`src/rtl/uart_pkg.sv`:
```
// Shared UART definitions: receiver FSM states and the idle line level, common to TX and RX.
package uart_pkg;

  typedef enum logic [1:0] {
    IDLE,
    START,
    DATA,
    STOP
  } rx_state_t;

  localparam logic IDLE_LEVEL = 1'b1;

endpackage

```
`src/rtl/uart_sync.sv`:
```
// Two-flop synchronizer for asynchronous inputs, with a configurable reset value.
module uart_sync #(
  parameter int unsigned       Width    = 1,
  parameter logic [Width-1:0] ResetVal = '0
) (
  input  logic             i_clk,
  input  logic             i_rst_n,
  input  logic [Width-1:0] i_d,
  output logic [Width-1:0] o_q
);

  logic [Width-1:0] r_meta;
  logic [Width-1:0] r_sync;

  always_ff @(posedge i_clk or negedge i_rst_n) begin
    if (!i_rst_n) begin
      r_meta <= ResetVal;
      r_sync <= ResetVal;
    end else begin
      r_meta <= i_d;
      r_sync <= r_meta;
    end
  end

  assign o_q = r_sync;

endmodule

```
`src/rtl/uart_rx.sv`:
```
// Oversampling UART receiver (start, SIZE data bits LSB first, stop) with valid/ack holding register.
// Optional stop-bit check and FRAME_ERR port: define UART_RX_FRAME_CHECK_EN.
module uart_rx
  import uart_pkg::*;
#(
  parameter int unsigned SIZE       = 8,
  parameter int unsigned OVERSAMPLE = 16
) (
  input  logic            i_rxc,
  input  logic            i_rst_n,
  input  logic            i_rxd,
  input  logic            i_rx_ack,
  output logic [SIZE-1:0] o_rxdata,
  output logic            o_rx_valid,
  output logic            o_rx_busy,
  output logic            o_rx_overrun
`ifdef UART_RX_FRAME_CHECK_EN
  ,
  output logic            o_frame_err
`endif
);

  localparam int unsigned CntW = $clog2(OVERSAMPLE);
  localparam int unsigned IdxW = $clog2(SIZE) + 1;
  localparam logic [CntW-1:0] CntHalf = CntW'(OVERSAMPLE / 2 - 1);
  localparam logic [CntW-1:0] CntFull = CntW'(OVERSAMPLE - 1);
  localparam logic [IdxW-1:0] IdxLast = IdxW'(SIZE - 1);

  rx_state_t       r_state;
  logic [CntW-1:0] r_cnt;
  logic [IdxW-1:0] r_idx;
  logic [SIZE-1:0] r_shift;
  logic            r_armed;
  logic [SIZE-1:0] r_rxdata;
  logic            r_valid;
  logic            r_busy;
  logic            r_overrun;
`ifdef UART_RX_FRAME_CHECK_EN
  logic            r_frame_err;
`endif

  logic w_line;
  logic w_stop_done;
  logic w_stop_ok;
  logic w_deliver;
  logic w_ack_take;

  uart_sync #(
    .Width    (1),
    .ResetVal (IDLE_LEVEL)
  ) u_sync (
    .i_clk   (i_rxc),
    .i_rst_n (i_rst_n),
    .i_d     (i_rxd),
    .o_q     (w_line)
  );

  assign w_stop_done = (r_state == STOP) && (r_cnt == CntFull);
`ifdef UART_RX_FRAME_CHECK_EN
  assign w_stop_ok   = (w_line == IDLE_LEVEL);
`else
  assign w_stop_ok   = 1'b1;
`endif
  assign w_deliver   = w_stop_done && w_stop_ok;
  assign w_ack_take  = i_rx_ack && r_valid;

  always_ff @(posedge i_rxc or negedge i_rst_n) begin
    if (!i_rst_n) begin
      r_state   <= IDLE;
      r_cnt     <= '0;
      r_idx     <= '0;
      r_shift   <= '0;
      r_armed   <= 1'b0;
      r_rxdata  <= '0;
      r_valid   <= 1'b0;
      r_busy    <= 1'b0;
      r_overrun <= 1'b0;
`ifdef UART_RX_FRAME_CHECK_EN
      r_frame_err <= 1'b0;
`endif
    end else begin
`ifdef UART_RX_FRAME_CHECK_EN
      r_frame_err <= 1'b0;
`endif
      // A same-cycle ack frees the holding register for the incoming word.
      if (w_deliver) begin
        if (!r_valid || i_rx_ack) begin
          r_rxdata <= r_shift;
          r_valid  <= 1'b1;
          if (w_ack_take) begin
            r_overrun <= 1'b0;
          end
        end else begin
          r_overrun <= 1'b1;
        end
      end else if (w_ack_take) begin
        r_valid   <= 1'b0;
        r_overrun <= 1'b0;
      end

      case (r_state)
        IDLE: begin
          if (r_armed && (w_line != IDLE_LEVEL)) begin
            r_state <= START;
            r_cnt   <= '0;
            r_busy  <= 1'b1;
          end else if (w_line == IDLE_LEVEL) begin
            r_armed <= 1'b1;
          end
        end
        START: begin
          if (r_cnt == CntHalf) begin
            if (w_line == IDLE_LEVEL) begin
              // Glitch: start bit vanished before mid-bit; stay armed.
              r_state <= IDLE;
              r_busy  <= 1'b0;
            end else begin
              r_state <= DATA;
              r_cnt   <= '0;
              r_idx   <= '0;
            end
          end else begin
            r_cnt <= r_cnt + 1'b1;
          end
        end
        DATA: begin
          if (r_cnt == CntFull) begin
            r_shift <= {w_line, r_shift[SIZE-1:1]};
            r_cnt   <= '0;
            if (r_idx == IdxLast) begin
              r_state <= STOP;
            end else begin
              r_idx <= r_idx + 1'b1;
            end
          end else begin
            r_cnt <= r_cnt + 1'b1;
          end
        end
        STOP: begin
          if (r_cnt == CntFull) begin
            // Disarm so a held-low line (break) cannot start a new frame.
            r_state <= IDLE;
            r_cnt   <= '0;
            r_armed <= 1'b0;
            r_busy  <= 1'b0;
`ifdef UART_RX_FRAME_CHECK_EN
            if (w_line != IDLE_LEVEL) begin
              r_frame_err <= 1'b1;
            end
`endif
          end else begin
            r_cnt <= r_cnt + 1'b1;
          end
        end
        default: begin
          r_state <= IDLE;
          r_busy  <= 1'b0;
        end
      endcase
    end
  end

  assign o_rxdata     = r_rxdata;
  assign o_rx_valid   = r_valid;
  assign o_rx_busy    = r_busy;
  assign o_rx_overrun = r_overrun;
`ifdef UART_RX_FRAME_CHECK_EN
  assign o_frame_err  = r_frame_err;
`endif

endmodule

```
`config.mk`:
```
export PLATFORM = asap7
export DESIGN_NAME = uart_rx
export DESIGN_NICKNAME = d
export VERILOG_FILES = /design/src/rtl/uart_pkg.sv /design/src/rtl/uart_sync.sv /design/src/rtl/uart_rx.sv
export SDC_FILE = /design/constraint.sdc
export NUM_CORES = 1
export LEC_CHECK = 0
export BUFFER_PORTS_ARGS = -buffer_cell BUFx4_ASAP7_75t_R
export CAP_MARGIN = 20
export CORE_MARGIN = 1
export CORE_UTILIZATION = 45
export CORNER = BC
export CTS_CLUSTER_SIZE = 28
export DETAILED_ROUTE_END_ITERATION = 10
export SLEW_MARGIN = 30
export SYNTH_ARGS = -nofsm -noshare
export SYNTH_HDL_FRONTEND = slang
export SYNTH_SLANG_ARGS = --single-unit
```
`constraint.sdc`:
```
# times in ps, capacitances in fF
create_clock -name i_rxc -period 440 [get_ports i_rxc]
set_input_delay 88 -clock i_rxc [delete_from_list [all_inputs] [get_ports i_rxc]]
set_output_delay 88 -clock i_rxc [all_outputs]
set_load 2 [all_outputs]
```
==> impl_results.md, run 1 <==
- Worst-path maximum fanout: 16
- Post-synthesis sequential area ratio: 52.3%
- Via count: 1,426
- H-tree depth: 2
- Setup bufs post-CTS: 0
- Io pins: 15
- HP Start: u_sync.r_meta
- Power Density: 16,000 nW/µm²
- Fin area: 27.3 µm²
- # DRC: 0
- Critical path required time: 463 ps
- DR WL M3: 185 µm
- Synth cell count leaders: DFFASRHQNx1, INVx1, OA21x2
- Worst-Skew Late Latency: 36 ps
- Ratio of cells with drive above 1 in the final layout: 29.2%
- Max-Cap Viols: 0
- Final wirelength: 370 µm
- Post-DRT Antenna Nets: 0
- Port Buffers: 14
- Sink Count: 32
- Pin count of the biggest net entering global routing: 33
- WL/cell: 1.50 µm
- Worst r2r src: r_state[0]
- Fillers: 277
- Post-layout util: 54.6%
- Vias in the first global route: 1,294
- Post-synth top area share: 52.3%
- Tcrit/Tclk final: 49.3%
- Final hold vios: 0
- Slew @ Worst Pin: 99.4 ps
- Max-slew violations: 0
- Detail Placement HPWL: 270 µm
- Wl on M2: 155 µm
- Die width: 9.18 µm
- Clock Tree Buf Depth: 2
- Multi-input gate area: 9.32 µm²
- Cts bufs inserted: 5
- Nets: 199
- Count leader, synth: DFFASRHQNx1
- Cell area after synthesis: 23.2 µm²
- Yosys Warn Count: 1
- Placed Area: 26.7 µm²
- Critical path data arrival time: 240 ps
- HP Class: flop to flop
- M4 WL post-DR: 23 µm
- Worst-path clk slew: 21 ps
- First-pass GRT wire length: 629 µm
- Post-CTS Hold Buffers: 0
- Commonest register cell after synthesis: DFFASRHQNx1
- Clock Root Buffer: BUFx2
- Starting Density: 46.4%
- Worst reg2reg path depth: 3
- Placement Rows: 26
- Synthesized instance count: 151
- R2R setup slack: 223 ps
- Distinct cells, synth: 27
- Overall Global Routing Usage: 5.88%
- Fmax: 4610 MHz
- Async S/R FF share, synth: 100%
- Syn Area/Cell: 0.154 µm²
- Post-synth top area cell: DFFASRHQNx1
- PnR worst setup slack: 223 ps
- Normalized max-slew margin: 68.9%
- CTS tree: built
- Startpoint types: flop
- Resized cells post-CTS: 0
- DIE AREA: 84.3 µm²
- Yosys reg bits: 32
- RSZ-0062 raised after global routing: no
- First-pass DRT Iterations: 3
- Setup CP Type: flop to flop
- Setup Total Neg Slack: 0 ps
- Peak supply drop: 0.00230 V
- Hold worst-path end: u_sync.o_q
- Post-Place Setup Slack: 214 ps
- Global route overflow: 0
- # setup viols final: 0
- Leakage: 12.3 nW
- Sequential Area: 12.1 µm²
- First-iteration detailed-routing DRC count: 42
- Synth top area cells: DFFASRHQNx1, OA21x2, NAND2x1, AOI21x1, INVx1
- Critical Path Sink Type: flop
- P&R area growth vs syn: 17.8%
- Status: complete, no violations
- Hold depth: 1
- Via density: 5.77
- Final Wtd Congestion: 0.541
- Placeable Area: 50.0 µm²
- Min Tclk post-route: 217 ps
- Number of diodes: 0
- Clk_skew: 2.78 ps
- R2R Path End: o_rxdata[5]
- Hold WS: 31.6 ps
- Height of the die: 9.18 µm
layout by cell type, fill, tap and decap left out, types with 3 or more instances in the layout:
cell type	netlist	final
OAI21x1	7	7
AND2x2	9	9
TIEHIx1	1	32
DFFASRHQNx1	32	32
AOI21x1	9	9
OA21x2	17	17
BUFx2	3	6
OR3x1	3	3
INVx1	20	20
NAND2x1	13	13
AND3x1	8	8
AND4x1	3	3
BUFx4	0	14
AO21x1	3	3
metal layers:
metal	track usage, %	share of wire [%]	vias to the layer above
M1	-	-	557
M2	13.4	42	813
M3	11.1	50	46
M4	2.39	6.2	10
M5	1.85	1.6	0
M6	0	0	0
M7	0	0	-
power breakdown:
part	internal, mW	switching, mW	leakage [nW]
Combinational	0.0913	0.0754	8.27
Sequential	0.152	0.0518	3.56
Clock	0.0334	0.0344	0.489
Total	0.277	0.162	12.3
cell type report:
| type | instances | share of cell area (%) |
|---|---|---|
| multi-input combinational | 90 | 34.1 |
| tie | 32 | 5.12 |
| inverter | 20 | 3.20 |
| clock buffer | 7 | 2.45 |
| tap | 52 | 5.55 |
| timing repair buffer | 14 | 5.23 |
| sequential | 32 | 44.4 |
worst max-delay path: stages (launching register included):
cell and delay, ps:
DFFASRHQNx1 71, INVx1 34, AND4x1 68, OA21x2 28
sequential cells by signal, indices dropped and copies added (netlist names):
signal         cells
o_rx_overrun       1
o_rx_valid         1
r_shift            8
o_rxdata           8
r_idx              4
r_cnt              4
o_rx_busy          1
u_sync.o_q         1
u_sync.r_meta      1
r_state            2
r_armed            1
logic make-up after synthesis:
kind of cell,count (synthesis),share of synthesized area (%)
AND/OR/NAND/NOR,47,18.8
AO/OA/AOI/OAI,42,20.7
flip-flops,32,52.3
buffers and inverters,28,7.35
XOR/XNOR,1,0.691
other,1,0.189
worst max path at each step:
stage	to	from	cells past startpoint
2_1_floorplan	o_rxdata[5]	i_rx_ack	6
3_3_place_gp	o_rxdata[5]	i_rx_ack	4
3_5_place_dp	o_rxdata[4]	i_rx_ack	4
4_1_cts	o_rxdata[4]	r_state[0]	3
5_1_grt	o_rxdata[5]	r_state[0]	3
6_report	o_rxdata[5]	r_state[0]	3
metrics by stage:
step	std cells	power (mW)
floorplan	182	0.344
global placement	240	0.371
detailed placement	240	0.374
CTS	247	0.441
global route	247	0.456
finish	247	0.439
(Power assumes the default switching activity.)
==> run 2: changes to the inputs <==
==> constraint.sdc (replaced) <==
# times in ps, capacitances in fF
create_clock -name i_rxc -period 207 [get_ports i_rxc]
set_input_delay 41.4 -clock i_rxc [delete_from_list [all_inputs] [get_ports i_rxc]]
set_output_delay 41.4 -clock i_rxc [all_outputs]
set_load 2 [all_outputs]
==> run 2 against run 1 <==
Against the previous run:
- first-iteration DRC count fell by 45%
- sequential share of layout area fell by 1.3 points
- hold slack got worse by 26 ps
- non-clock buffer count up 8
- via count increased by 6.0%
- clock-buffer cell count stayed put
- largest cell class unchanged
- highest routed layer unchanged
==> impl_results.md, run 2 (synthesis gave the netlist of run 1 again) <==
- Final wirelength: 368 µm (-0.54%)
- Worst r2r src: r_cnt[0]
- Resized cells post-CTS: 0 (unchanged)
- R2R Path End: r_shift[1]
- Worst reg2reg path depth: 4 (+1)
- Slew @ Worst Pin: 61.8 ps (-37.6 ps)
- Pin count of the biggest net entering global routing: 33 (unchanged)
- Post-layout util: 56.3% (+1.6 points)
- Critical path data arrival time: 213 ps (-27 ps)
- Most frequent cells in the layout: DFFASRHQNx1, TIEHIx1, INVx1, OA21x2, BUFx4
- Number of diodes: 0 (unchanged)
- Fmax: 5300 MHz (+15%)
- HP Class: primary input to flop
- CTS tree: built
- Final Wtd Congestion: 0.522 (-3.6%)
- Clock Root Buffer: BUFx2
- WL/cell: 1.44 µm (-4.0%)
- Starting Density: 46.4% (unchanged)
- P&R area growth vs syn: 21.4%
- Placed Area: 27.4 µm² (+2.6%)
- Clock Tree Buf Depth: 2 (unchanged)
- Placement Rows: 26 (unchanged)
- Placeable Area: 50.0 µm² (unchanged)
- Fin area: 28.2 µm² (+3.0%)
- H-tree depth: 2 (unchanged)
- Power Density: 34,700 nW/µm² (+120%)
- Leakage: 13.1 nW (+6.4%)
- Setup CP Type: flop to flop
- First-iteration detailed-routing DRC count: 23 (-45%)
- Tcrit/Tclk final: 91.2% (+42 points)
- Overall Global Routing Usage: 5.83% (-0.047 points)
- Min Tclk post-route: 189 ps (-28.1 ps)
- First-pass GRT wire length: 628 µm (-0.16%)
- Via density: 5.90 (+2.2%)
- Hold depth: 1 (unchanged)
- Post-CTS Hold Buffers: 0 (unchanged)
- Final hold vios: 0 (unchanged)
- Critical path required time: 231 ps (-232 ps)
- Global route overflow: 0 (unchanged)
- Die width: 9.18 µm (unchanged)
- Ratio of cells with drive above 1 in the final layout: 32.4% (+3.1 points)
- RSZ-0062 raised after global routing: no
- Clk_skew: 3.63 ps (+0.855 ps)
- Detail Placement HPWL: 271 µm (+0.45%)
- Hold worst-path end: u_sync.r_meta
- Max-Cap Viols: 0 (unchanged)
- Vias in the first global route: 1,355 (+4.7%)
- Worst-path clk slew: 24 ps (+3 ps)
- Height of the die: 9.18 µm (unchanged)
- Critical Path Sink Type: flop
- Fillers: 285 (+2.9%)
- DIE AREA: 84.3 µm² (unchanged)
- Post-DRT Antenna Nets: 0 (unchanged)
- Hold WS: 5.17 ps (-26.4 ps)
- Worst-Skew Late Latency: 38 ps (+2 ps)
- Nets: 207 (+4.0%)
- Status: complete, no violations
- Setup bufs post-CTS: 0 (unchanged)
- Overall Power: 0.976 mW (+120%)
- # setup viols final: 0 (unchanged)
- Normalized max-slew margin: 80.7% (+12 points)
- Port Buffers: 14 (unchanged)
- Cts bufs inserted: 5 (unchanged)
- Sink Count: 32 (unchanged)
- Max-slew violations: 0 (unchanged)
- Startpoint types: flop
- Io pins: 15 (unchanged)
- Via count: 1,511 (+6.0%)
- Setup Total Neg Slack: 0 ps (unchanged)
- # DRC: 0 (unchanged)
- Worst-path maximum fanout: 8 (-8)
- HP Start: i_rxd
- R2R setup slack: 18 ps (-205 ps)
- First-pass DRT Iterations: 4 (+1)
- Peak supply drop: 0.00536 V (+130%)
[run 2: power breakdown]
| part | internal [mW] | leakage [nW] | switching (mW) |
|---|---|---|---|
| clock | 0.0783 | 0.571 | 0.0818 |
| combinational | 0.218 | 8.99 | 0.199 |
| sequential | 0.323 | 3.56 | 0.0753 |
| total | 0.620 | 13.1 | 0.357 |
[run 2: area by class of cell]
class	instances	area, µm²	share of cell area [%]
Tap cell	52	1.52	5.39
Timing Repair Buffer	22	2.13	7.56
Clock inverter	1	0.0729	0.259
Tie cell	32	1.40	4.97
Multi-Input combinational cell	90	9.32	33.1
Sequential cell	32	12.1	43.1
Clock buffer	7	0.714	2.54
Inverter	20	0.875	3.11
[run 2: worst max-delay path, cell delays in order (launching register included)]
cell	delay, ps
DFFASRHQNx1	57
OR3x2	35
OR4x2	46
BUFx3	25
AOI21x1	10
[run 2: worst max path at each step]
| stage | startpoint | slack, ps | end |
|---|---|---|---|
| floorplan | r_cnt[2] | 25 | r_idx[0] |
| global placement | r_cnt[0] | 27 | r_idx[2] |
| detailed placement | r_cnt[0] | 25 | r_idx[2] |
| CTS | r_cnt[0] | 21 | r_shift[1] |
| global route | r_cnt[0] | 15 | r_shift[1] |
| finish | r_cnt[0] | 18 | r_shift[1] |
[run 2: metrics by stage]
stage	setup WS [ps]	instances
after floorplan	24.9	182
after global placement	26.8	248
after detailed placement	24.7	248
after CTS	20.7	256
after global routing	15.1	256
final	18.3	256
[run 2: layer usage]
metal  vias up  wire (µm)  global-route usage [%]
M1         574          -                       -
M2         860        156                    13.8
M3          66        177                    10.5
M4          11         28                    2.54
M5           0          6                    1.85
M6           0          0                       0
M7           -          0                       0
